[src/rtl/iob_fifo_ctrl_t2p.sv]
// rtl/iob_fifo_ctrl_t2p.sv - FIFO controller driving an external true two-port RAM
// Optional sticky overflow/underflow flags: define IOB_FIFO_CTRL_T2P_ERR_EN.
module iob_fifo_ctrl_t2p #(
  parameter int DATA_W = 32,
  parameter int ADDR_W = 4
) (
  input  logic              clk_i,
  input  logic              rst_i,
`ifdef IOB_FIFO_CTRL_T2P_ERR_EN
  input  logic              err_clr_i,
  output logic              w_overflow_o,
  output logic              r_underflow_o,
`endif
  input  logic              w_en_i,
  input  logic [DATA_W-1:0] w_data_i,
  output logic              w_full_o,
  input  logic              r_en_i,
  output logic [DATA_W-1:0] r_data_o,
  output logic              r_valid_o,
  output logic              r_empty_o,
  output logic [ADDR_W:0]   level_o,
  output logic              ext_mem_w_en_o,
  output logic [ADDR_W-1:0] ext_mem_w_addr_o,
  output logic [DATA_W-1:0] ext_mem_w_data_o,
  output logic              ext_mem_r_en_o,
  output logic [ADDR_W-1:0] ext_mem_r_addr_o,
  input  logic [DATA_W-1:0] ext_mem_r_data_i
);

  localparam logic [ADDR_W:0] L_DEPTH = {1'b1, {ADDR_W{1'b0}}};
  localparam logic [ADDR_W:0] L_ONE   = {{ADDR_W{1'b0}}, 1'b1};

  logic [ADDR_W-1:0] r_wptr;
  logic [ADDR_W-1:0] r_rptr;
  logic [ADDR_W:0]   r_level;
  logic              r_empty;
  logic              r_full;
  logic              r_valid;

  logic              w_push_ok;
  logic              w_pop_ok;
  logic [ADDR_W:0]   w_level_nxt;

  // Acceptance looks only at registered flags, so a push into an empty FIFO
  // never bypasses to the read side in the same cycle.
  assign w_push_ok = w_en_i & ~r_full;
  assign w_pop_ok  = r_en_i & ~r_empty;

  always_comb begin
    w_level_nxt = r_level;
    case ({w_push_ok, w_pop_ok})
      2'b10:   w_level_nxt = r_level + L_ONE;
      2'b01:   w_level_nxt = r_level - L_ONE;
      default: w_level_nxt = r_level;
    endcase
  end

  always_ff @(posedge clk_i) begin
    if (rst_i) begin
      r_wptr  <= '0;
      r_rptr  <= '0;
      r_level <= '0;
      r_empty <= 1'b1;
      r_full  <= 1'b0;
      r_valid <= 1'b0;
    end else begin
      if (w_push_ok) r_wptr <= r_wptr + ADDR_W'(1);
      if (w_pop_ok)  r_rptr <= r_rptr + ADDR_W'(1);
      r_level <= w_level_nxt;
      r_empty <= (w_level_nxt == '0);
      r_full  <= (w_level_nxt == L_DEPTH);
      r_valid <= w_pop_ok;
    end
  end

  assign ext_mem_w_en_o   = w_push_ok;
  assign ext_mem_w_addr_o = r_wptr;
  assign ext_mem_w_data_o = w_data_i;
  assign ext_mem_r_en_o   = w_pop_ok;
  assign ext_mem_r_addr_o = r_rptr;

  // The RAM output register holds between reads, so data passes straight through.
  assign r_data_o  = ext_mem_r_data_i;
  assign r_valid_o = r_valid;
  assign r_empty_o = r_empty;
  assign w_full_o  = r_full;
  assign level_o   = r_level;

`ifdef IOB_FIFO_CTRL_T2P_ERR_EN
  logic r_overflow;
  logic r_underflow;
  logic w_ovf_set;
  logic w_udf_set;

  assign w_ovf_set = w_en_i & r_full & ~w_pop_ok;
  assign w_udf_set = r_en_i & r_empty;

  // A new error in the clearing cycle must not be lost, so set beats clear.
  always_ff @(posedge clk_i) begin
    if (rst_i) begin
      r_overflow  <= 1'b0;
      r_underflow <= 1'b0;
    end else begin
      if (w_ovf_set)      r_overflow <= 1'b1;
      else if (err_clr_i) r_overflow <= 1'b0;
      if (w_udf_set)      r_underflow <= 1'b1;
      else if (err_clr_i) r_underflow <= 1'b0;
    end
  end

  assign w_overflow_o  = r_overflow;
  assign r_underflow_o = r_underflow;
`endif

endmodule
[config.mk]
export PLATFORM = asap7
export DESIGN_NAME = iob_fifo_ctrl_t2p
export DESIGN_NICKNAME = d
export VERILOG_FILES = /design/src/rtl/iob_fifo_ctrl_t2p.sv
export SDC_FILE = /design/constraint.sdc
export NUM_CORES = 1
export LEC_CHECK = 0
export BUFFER_PORTS_ARGS = -buffer_cell BUFx2_ASAP7_75t_R
export CORE_MARGIN = 1.2
export CORE_UTILIZATION = 36
export CORNER = TC
export CTS_CLUSTER_SIZE = 24
export DETAILED_ROUTE_END_ITERATION = 16
export PLACE_DENSITY = 0.86
export SYNTH_ARGS = -nofsm -noshare
export SYNTH_HDL_FRONTEND = slang
export SYNTH_SLANG_ARGS = --single-unit
[constraint.sdc]
# times in ps, capacitances in fF
create_clock -name clk_i -period 370 [get_ports clk_i]
set_input_delay 37 -clock clk_i [delete_from_list [all_inputs] [get_ports clk_i]]
set_output_delay 37 -clock clk_i [all_outputs]
set_load 1 [all_outputs]
[asap7_excerpts/config.mk]
# Some lines of asap7/config.mk
# The design's config.mk overrides what is set with ?=.
export DONT_USE_CELLS          = *x1p*_ASAP7* *xp*_ASAP7*
export DONT_USE_CELLS          += SDF* ICG*
export MIN_ROUTING_LAYER       ?= M2
export MIN_CLK_ROUTING_LAYER   ?= M4
export MAX_ROUTING_LAYER       ?= M7
[asap7_excerpts/tech.lef]
# Some lines of asap7/lef/asap7_tech_1x_201209.lef
LAYER M1
  TYPE ROUTING ;
  DIRECTION VERTICAL ;
  PITCH 0.036 ;
  WIDTH 0.018 ;
END M1
LAYER M2
  TYPE ROUTING ;
  DIRECTION HORIZONTAL ;
  WIDTH 0.018 ;
  PITCH 0.045 0.036 ;
END M2
LAYER M3
  TYPE ROUTING ;
  DIRECTION VERTICAL ;
  PITCH 0.036 ;
  WIDTH 0.018 ;
END M3
LAYER M4
  TYPE ROUTING ;
  DIRECTION HORIZONTAL ;
  PITCH 0.048 ;
  WIDTH 0.024 ;
END M4
LAYER M5
  TYPE ROUTING ;
  DIRECTION VERTICAL ;
  PITCH 0.048 ;
  WIDTH 0.024 ;
END M5
LAYER M6
  TYPE ROUTING ;
  DIRECTION HORIZONTAL ;
  PITCH 0.064 ;
  WIDTH 0.032 ;
END M6
LAYER M7
  TYPE ROUTING ;
  DIRECTION VERTICAL ;
  PITCH 0.064 ;
  WIDTH 0.032 ;
  TYPE ROUTING ;
  DIRECTION VERTICAL ;
END M7
# Some lines of asap7/lef/asap7sc7p5t_28_R_1x_220121a.lef
SITE asap7sc7p5t
  CLASS CORE ;
  SIZE 0.054 BY 0.270 ;
END asap7sc7p5t
[asap7_excerpts/setRC.tcl]
# Some lines of asap7/setRC.tcl
# kohm/um and fF/um, for estimates until the routed wires are extracted.
set_layer_rc -layer M2 -resistance 4.62311E-02 -capacitance 1.84542E-01
set_layer_rc -layer M3 -resistance 3.63251E-02 -capacitance 1.53955E-01
set_layer_rc -layer M4 -resistance 2.03083E-02 -capacitance 1.89434E-01
set_layer_rc -layer M5 -resistance 1.93005E-02 -capacitance 1.71593E-01
set_layer_rc -layer M6 -resistance 1.18619E-02 -capacitance 1.76146E-01
set_layer_rc -layer M7 -resistance 1.25311E-02 -capacitance 1.47030E-01
set_wire_rc -signal -resistance 3.23151E-02 -capacitance 1.73323E-01
set_wire_rc -clock -resistance 5.13971E-02 -capacitance 1.44549E-01
[asap7_excerpts/cells.lib]
/* An excerpt, not the whole library; the values are those that the flow read. It holds, for a
   selection of cell families, the type with the most instances after synthesis. Some cells of the
   worst setup path after layout are included. Delay tables are given for some arcs of that path,
   cut to the rows and columns near its slews and loads. Of an arc's conditions, only those that set
   its delay on the path are kept. The other tables are samples, cut to their first index points.
   All files have the units and conditions of the first. Other cells, attributes and tables are
   omitted. */
/* asap7/lib/NLDM/asap7sc7p5t_AO_RVT_TT_nldm_211120.lib.gz */
library (asap7sc7p5t_AO_RVT_TT_nldm_211120) {
  delay_model : table_lookup;
  capacitive_load_unit (1,ff);
  leakage_power_unit : "1pW";
  time_unit : "1ps";
  voltage_unit : "1V";
  input_threshold_pct_fall : 50;
  input_threshold_pct_rise : 50;
  nom_temperature : 25;
  nom_voltage : 0.7;
  output_threshold_pct_fall : 50;
  output_threshold_pct_rise : 50;
  slew_lower_threshold_pct_fall : 10;
  slew_lower_threshold_pct_rise : 10;
  slew_upper_threshold_pct_fall : 90;
  slew_upper_threshold_pct_rise : 90;
  operating_conditions (PVT_0P7V_25C) {
    process : 1;
    temperature : 25;
    voltage : 0.7;
  }
  lu_table_template (delay_template_7x7_x1) {
    variable_1 : input_net_transition;
    variable_2 : total_output_net_capacitance;
  }
  cell (AO21x2_ASAP7_75t_R) {
    area : 0.10206;
    pin (Y) {
      direction : output;
      function : "(A1 * A2) + (B)";
      timing () {
        related_pin : "B";
        timing_sense : positive_unate;
        timing_type : combinational;
        when : "(!A1 * A2)";
        cell_rise (delay_template_7x7_x1) {
          index_1 ("5, 10, 20");
          index_2 ("1.44, 2.88");
          values ( \
            "15.6328, 18.9114", \
            "17.4474, 20.7418", \
            "20.6927, 23.9607" \
          );
        }
      }
    }
    pin (A1) {
      direction : input;
      capacitance : 0.556339;
      rise_capacitance : 0.556339;
      fall_capacitance : 0.548766;
    }
    pin (A2) {
      direction : input;
      capacitance : 0.5718;
      rise_capacitance : 0.5718;
      fall_capacitance : 0.571398;
    }
    pin (B) {
      direction : input;
      capacitance : 0.572446;
      rise_capacitance : 0.565206;
      fall_capacitance : 0.572446;
    }
  }
}
/* asap7/lib/NLDM/asap7sc7p5t_INVBUF_RVT_TT_nldm_220122.lib.gz */
library (asap7sc7p5t_INVBUF_RVT_TT_nldm_211120) {
  lu_table_template (delay_template_7x7_x1) {
    variable_1 : input_net_transition;
    variable_2 : total_output_net_capacitance;
  }
  power_lut_template (power_template_7x7_x1) {
    variable_1 : input_transition_time;
    variable_2 : total_output_net_capacitance;
  }
  cell (BUFx2_ASAP7_75t_R) {
    area : 0.0729;
    leakage_power () {
      value : 136.426;
    }
    pin (Y) {
      direction : output;
      function : "A";
      internal_power () {
        related_pin : "A";
        rise_power (power_template_7x7_x1) {
          index_1 ("5, 10, 20");
          index_2 ("1.44, 2.88, 5.76");
          values ( \
            "0.173793, 0.182104, 0.189609", \
            "0.170148, 0.177769, 0.186268", \
            "0.162561, 0.167426, 0.172883" \
          );
        }
      }
    }
    pin (A) {
      direction : input;
      capacitance : 0.534279;
      rise_capacitance : 0.534279;
      fall_capacitance : 0.53423;
    }
  }
  cell (INVx1_ASAP7_75t_R) {
    area : 0.04374;
    leakage_power () {
      value : 51.1588;
    }
    pin (Y) {
      direction : output;
      function : "!A";
    }
    pin (A) {
      direction : input;
      capacitance : 0.619928;
      rise_capacitance : 0.619928;
      fall_capacitance : 0.619647;
    }
  }
  cell (INVx6_ASAP7_75t_R) {
    area : 0.11664;
    pin (Y) {
      direction : output;
      function : "!A";
      timing () {
        related_pin : "A";
        timing_sense : negative_unate;
        timing_type : combinational;
        cell_fall (delay_template_7x7_x1) {
          index_1 ("10, 20, 40");
          index_2 ("5.76, 11.52");
          values ( \
            "8.46173, 11.5982", \
            "11.0052, 15.1071", \
            "14.5077, 20.0682" \
          );
        }
      }
    }
    pin (A) {
      direction : input;
      capacitance : 3.48244;
      rise_capacitance : 3.48244;
      fall_capacitance : 3.48142;
    }
  }
}
/* asap7/lib/NLDM/asap7sc7p5t_SEQ_RVT_TT_nldm_220123.lib */
library (asap7sc7p5t_SEQ_RVT_TT_nldm_220123) {
  lu_table_template (delay_template_7x7) {
    variable_1 : input_net_transition;
    variable_2 : total_output_net_capacitance;
  }
  cell (DFFHQNx1_ASAP7_75t_R) {
    area : 0.2916;
    leakage_power () {
      value : 229.737;
    }
    pin (QN) {
      direction : output;
      function : "IQN";
      timing () {
        related_pin : "CLK";
        timing_sense : non_unate;
        timing_type : rising_edge;
        cell_fall (delay_template_7x7) {
          index_1 ("20, 40, 80");
          index_2 ("0.72, 1.44, 2.88");
          values ( \
            "50.4067, 55.6394, 63.9543", \
            "56.0443, 61.2689, 69.5821", \
            "63.7522, 69.0054, 77.3232" \
          );
        }
      }
    }
    pin (CLK) {
      direction : input;
      capacitance : 0.474736;
      rise_capacitance : 0.474467;
      fall_capacitance : 0.474736;
    }
    pin (D) {
      direction : input;
      capacitance : 0.558822;
      rise_capacitance : 0.558822;
      fall_capacitance : 0.555706;
    }
    ff (IQN,IQNN) {
      clocked_on : "CLK";
      next_state : "!D";
    }
  }
}
/* asap7/lib/NLDM/asap7sc7p5t_SIMPLE_RVT_TT_nldm_211120.lib.gz */
library (asap7sc7p5t_SIMPLE_RVT_TT_nldm_211120) {
  lu_table_template (delay_template_7x7_x1) {
    variable_1 : input_net_transition;
    variable_2 : total_output_net_capacitance;
  }
  cell (AND2x2_ASAP7_75t_R) {
    area : 0.08748;
    leakage_power () {
      value : 149.786;
    }
    pin (Y) {
      direction : output;
      function : "(A * B)";
    }
    pin (A) {
      direction : input;
      capacitance : 0.483326;
      rise_capacitance : 0.483326;
      fall_capacitance : 0.470103;
    }
    pin (B) {
      direction : input;
      capacitance : 0.526322;
      rise_capacitance : 0.526025;
      fall_capacitance : 0.526322;
    }
  }
  cell (AND5x1_ASAP7_75t_R) {
    area : 0.11664;
    pin (Y) {
      direction : output;
      function : "(A * B * C * D * E)";
      timing () {
        related_pin : "C";
        timing_sense : positive_unate;
        timing_type : combinational;
        cell_rise (delay_template_7x7_x1) {
          index_1 ("80, 160");
          index_2 ("5.76, 11.52, 23.04");
          values ( \
            "71.9429, 95.6734, 141.4", \
            "81.0108, 104.961, 150.997" \
          );
        }
      }
    }
    pin (A) {
      direction : input;
      capacitance : 0.515454;
      rise_capacitance : 0.513543;
      fall_capacitance : 0.515454;
    }
    pin (B) {
      direction : input;
      capacitance : 0.467662;
      rise_capacitance : 0.467662;
      fall_capacitance : 0.45698;
    }
    pin (C) {
      direction : input;
      capacitance : 0.466734;
      rise_capacitance : 0.466734;
      fall_capacitance : 0.454886;
    }
    pin (D) {
      direction : input;
      capacitance : 0.468173;
      rise_capacitance : 0.468173;
      fall_capacitance : 0.455267;
    }
    pin (E) {
      direction : input;
      capacitance : 0.505024;
      rise_capacitance : 0.505024;
      fall_capacitance : 0.491115;
    }
  }
  cell (FAx1_ASAP7_75t_R) {
    area : 0.20412;
    pin (CON) {
      direction : output;
      function : "(!A * !B) + (!A * !CI) + (!B * !CI)";
      timing () {
        related_pin : "CI";
        timing_sense : negative_unate;
        timing_type : combinational;
        when : "(!A * B)";
        cell_rise (delay_template_7x7_x1) {
          index_1 ("5, 10");
          index_2 ("2.88, 5.76, 11.52");
          values ( \
            "35.7799, 58.4032, 103.493", \
            "37.3081, 60.1437, 105.255" \
          );
        }
      }
    }
    pin (SN) {
      direction : output;
      function : "(A * B * !CI) + (A * !B * CI) + (!A * B * CI) + (!A * !B * !CI)";
    }
    pin (A) {
      direction : input;
      capacitance : 1.82696;
      rise_capacitance : 1.82329;
      fall_capacitance : 1.82696;
    }
    pin (B) {
      direction : input;
      capacitance : 1.99671;
      rise_capacitance : 1.99586;
      fall_capacitance : 1.99671;
    }
    pin (CI) {
      direction : input;
      capacitance : 1.49446;
      rise_capacitance : 1.4923;
      fall_capacitance : 1.49446;
    }
  }
  cell (NAND2x2_ASAP7_75t_R) {
    area : 0.1458;
    pin (Y) {
      direction : output;
      function : "(!A) + (!B)";
      timing () {
        related_pin : "A";
        timing_sense : negative_unate;
        timing_type : combinational;
        cell_rise (delay_template_7x7_x1) {
          index_1 ("20, 40");
          index_2 ("2.88, 5.76, 11.52");
          values ( \
            "18.69, 24.5359, 36.0475", \
            "25.2834, 32.0861, 43.7188" \
          );
        }
      }
    }
    pin (A) {
      direction : input;
      capacitance : 1.92205;
      rise_capacitance : 1.92205;
      fall_capacitance : 1.84754;
    }
    pin (B) {
      direction : input;
      capacitance : 2.03952;
      rise_capacitance : 2.03814;
      fall_capacitance : 2.03952;
    }
  }
  cell (XNOR2x2_ASAP7_75t_R) {
    area : 0.16038;
    leakage_power () {
      value : 236.537;
    }
    pin (Y) {
      direction : output;
      function : "(A * B) + (!A * !B)";
      timing () {
        related_pin : "B";
        timing_sense : positive_unate;
        timing_type : combinational;
        when : "A";
        cell_rise (delay_template_7x7_x1) {
          index_1 ("5, 10, 20");
          index_2 ("1.44, 2.88");
          values ( \
            "22.3553, 26.1395", \
            "23.8582, 27.6292", \
            "27.1661, 30.9165" \
          );
        }
      }
    }
    pin (A) {
      direction : input;
      capacitance : 0.972655;
      rise_capacitance : 0.968393;
      fall_capacitance : 0.972655;
    }
    pin (B) {
      direction : input;
      capacitance : 0.940348;
      rise_capacitance : 0.940348;
      fall_capacitance : 0.83577;
    }
  }
}
* Cells and area after synthesis, for the excerpt's cell types
Cells by type:
- BUFx2 | count 65, total area 4.738 um^2
- INVx1 | count 17, total area 0.744 um^2
- DFFHQNx1 | count 16, total area 4.666 um^2
- XNOR2x2 | count 12, total area 1.925 um^2
- AND2x2 | count 11, total area 0.962 um^2
- NAND2x2 | count 2, total area 0.292 um^2
- INVx6 | count 2, total area 0.233 um^2
- FAx1 | count 1, total area 0.204 um^2
- AND5x1 | count 1, total area 0.117 um^2
- AO21x2 | count 1, total area 0.102 um^2
- types not in the excerpt (13) | count 27, total area 2.770 um^2
- total | count 155, total area 16.752 um^2

* Cell delays on the worst setup path of the routed design
With extracted wires. A load is pins plus wire; the timer also models wire resistance, so a delay can differ from the table's value at that load.
Start of the path: path type register to register, clock arrival at the launching flip-flop 43.7 ps
Arc by arc:
- DFFHQNx1 | timing arc CLK -> QN, edge in and out rise -> fall, input wire delay 0.0 ps, input slew 27.9 ps, fanout 2, load 2.57 fF, cell delay 64.3 ps
- NAND2x2 | timing arc A -> Y, edge in and out fall -> rise, input wire delay 0.2 ps, input slew 33.4 ps, fanout 5, load 6.13 fF, cell delay 30.2 ps
- INVx6 | timing arc A -> Y, edge in and out rise -> fall, input wire delay 0.4 ps, input slew 37.5 ps, fanout 10, load 7.88 fF, cell delay 15.4 ps
- AND2x4 | timing arc B -> Y, edge in and out fall -> fall, input wire delay 1.3 ps, input slew 19.9 ps, fanout 2, load 2.11 fF, cell delay 22.7 ps
- FAx1 | timing arc CI -> CON, edge in and out fall -> rise, input wire delay 0.1 ps, input slew 9.0 ps, fanout 5, load 3.69 fF, cell delay 43.3 ps
- AND5x1 | timing arc C -> Y, edge in and out rise -> rise, input wire delay 0.2 ps, input slew 83.7 ps, fanout 1, load 0.84 fF, cell delay 52.1 ps
- AO21x2 | timing arc B -> Y, edge in and out rise -> rise, input wire delay 0.1 ps, input slew 18.7 ps, fanout 2, load 2.04 fF, cell delay 21.6 ps
- XNOR2x2 | timing arc B -> Y, edge in and out rise -> rise, input wire delay 0.1 ps, input slew 14.8 ps, fanout 2, load 1.19 fF, cell delay 24.8 ps
- AND4x2 | timing arc C -> Y, edge in and out rise -> rise, input wire delay 0.1 ps, input slew 11.5 ps, fanout 1, load 0.67 fF, cell delay 34.2 ps
End of the path: data arrival time 354.8 ps, data required time 402.6 ps, slack 47.8 ps

==> results.toml <==
[detailed_routing]
routed_wl_um = 251
vias = 914
wl_per_cell_um = 1.54
antenna_left = 0
drt_iter0_drc = 52
firstDrtPassIters = 2
via_per_inst = 5.61
drc = 0

[clock_tree]
post_cts_resized = 0
insertion_delay_ps = 44
cts_buffer_depth = 2
cts_tree = "built"
htree_levels = 1
postCtsSetupBuffers = 0
cts.sinks = 16
clkTransAtPathRegs_ps = 29
hold_buffers = 0
root_buffer = "BUFx2"
cts_made_buffers = 3

[synth]
ys_ff_latch = 16
syn_inst = 155
synth_top_area_share_pct = 28.3
ys_async_sr_fraction_pct = 0
synth_top_cell_by_area = "BUFx2"
synth_area_leaders = "BUFx2 28%, DFFHQNx1 28%, XNOR2x2 11%"
yosysWarnings = 1
avgSynthCellArea_um2 = 0.108
netlist_area_um2 = 16.8
synth_nets = 224
synth.yosys.seq_area_share_pct = 27.9
synth-main-ff-cell = "DFFHQNx1"
ys_types = 23

[sta]
whs_ps = 9.36
fin_crit_sh_pct = 87.1
clock.fmax_ghz = 3.10
setup_violations = 0
min_period_ps = 322
finalHoldViolations = 0
relSlewSlack_pct = 73.8
setup_tns_ps = 0
slew_viol_final = 0
fin_skew_ps = 3.33
tightest_slew_ps = 83.7
rsz0062_at_grt = "false"

[floorplanning]
fp.dieArea_um2 = 85.0
core_um2 = 43.7
io_pins = 150
die_width_um = 9.22
dieHeight_um = 9.22
rows = 24
initial_core_util_pct = 38.3

[worst_setup_path]
cp.arrival_ps = 355
worstPathRequired_ps = 403
start_kind = "register"
cp_max_fo = 10
critPathMaxStageDelay_ps = 64
critical_path_class = "reg2reg"
slowest_stage = "DFFHQNx1"
crit_chain = "NAND2x2 > INVx6 > AND2x4 > FAx1 > AND5x1 > AO21x2 > XNOR2x2 > AND4x2"
worstSetupEndpointType = "register"

[power]
p_int_mw = 0.0963
p_sw_share_pct = 30.5
power.share.clock_pct = 21.4
p_per_area_mw_per_mm2 = 9070
pwr-share-seq_pct = 45.8
power_switching_mw = 0.0423
comb_power_share_pct = 32.8
p_leak_nw = 13.4
peakVddDrop_mv = 1.50

[hold_path]
min_path_type = "in2reg"

[grt]
grt_max_degree = 13
grt.overflow.total = 0
grt_pass1_vias = 828
grt_pass1_wl_um = 390
grt_usage_pct = 3.64

[placement]
placed_cells = 159
io_buffers = 21
dp_hpwl_um = 201
gp_congestion = 0.478

[run]
drv_cap = 0

[finish]
final_nets = 185
areaGrowthSynthToFinish_pct = -8.79
fin_cells = 163
diodes = 0
fillerInstances = 212
drive_gt1_share_pct = 53.9

[status]
status = "finished, final reports clean"
[cells in the final DEF, fill, tap and decap left out, types with 3 or more instances in the layout]
cell type	netlist	final
INVx1	17	17
NOR2x1	6	6
AND3x1	4	4
XNOR2x2	12	12
DFFHQNx1	16	16
BUFx2	65	24
AND2x2	11	11
AND4x2	3	3
AO21x1	3	3
[power by group through the flow]
stage	sequential, mW	combinational, mW	clock (mW)
after floorplan	0.0654	0.0490	0
after detailed placement	0.0658	0.0457	0
after CTS	0.0635	0.0460	0.0304
after global placement	0.0657	0.0454	0
final	0.0635	0.0455	0.0296
after global routing	0.0640	0.0483	0.0315
[flip-flops by register name, summed over array words and instances (netlist names)]
register,flops
r_empty_o,1
ext_mem_w_addr_o,4
r_valid_o,1
ext_mem_r_addr_o,4
w_full_o,1
level_o,5
[synthesized netlist by cell type (all sizes together) (2+ instances only)]
cell,count
BUF,65
INV,20
DFFHQN,16
AND2,12
XNOR2,12
NOR2,6
AND3,4
AO21,4
AND4,3
NAND2,2
OA211,2
OR3,2
[worst max-delay path: cells and delay by family, from the launching register on]
family                     cells  cell delay (ps)
and+or+nand+nor                4              139
DFF                            1               64
adders and majority gates      1               43
xor gates and xnor gates       1               25
AOI/OAI and AO/OA              1               22
buffers and inverters          1               15
[cell type report]
class                      count  area, um^2  area share (%)
timing repair buffer          21        1.53            10.0
multi-input combinational     54        6.31            41.3
inverter                      20        1.04            6.77
sequential                    16        4.67            30.5
clock buffer                   4       0.335            2.19
tap                           48        1.40            9.16
[metal layers]
| layer | part of all wire, % | global-route usage [%] | wire, um | up-vias |
|---|---|---|---|---|
| M6 | 0.80 | 0.763 | 2 | 0 |
| M5 | 9.6 | 2.36 | 24 | 18 |
| M7 | 0 | 0 | 0 | - |
| M3 | 37 | 6.06 | 94 | 60 |
| M1 | - | - | - | 329 |
| M2 | 35 | 6.79 | 89 | 390 |
| M4 | 16 | 2.46 | 39 | 117 |
[final timing paths]
check | from | to | slack (ps) | cells past startpoint
setup / recovery | r_empty_o | w_full_o | 48 | 8
hold / removal | rst_i | level_o[3] | 9 | 2
setup reg to reg | r_empty_o | w_full_o | 48 | 8
hold reg to reg | level_o[1] | level_o[1] | 59 | 1
[logic make-up after synthesis]
kind of cell / synth area share (%)
AO/OA/AOI/OAI: 6.96
buffers and inverters: 34.5
adder cells (fa/ha/maj): 1.22
XOR/XNOR: 11.5
AND/OR/NAND/NOR: 18.0
flip-flops: 27.9
[stage by stage]
stage | util [%] | power [mW] | setup slack, ps | cell area, um^2
finish | 34.9 | 0.139 | 47.8 | 15.3
global placement | 34.2 | 0.111 | 54.9 | 14.9
global route | 34.9 | 0.144 | 38.8 | 15.3
detailed placement | 34.2 | 0.112 | 47.9 | 14.9
CTS | 34.9 | 0.140 | 48.1 | 15.3
floorplan | - | 0.114 | 62.4 | 16.8
Note: power is estimated with default switching activity, not from simulation.
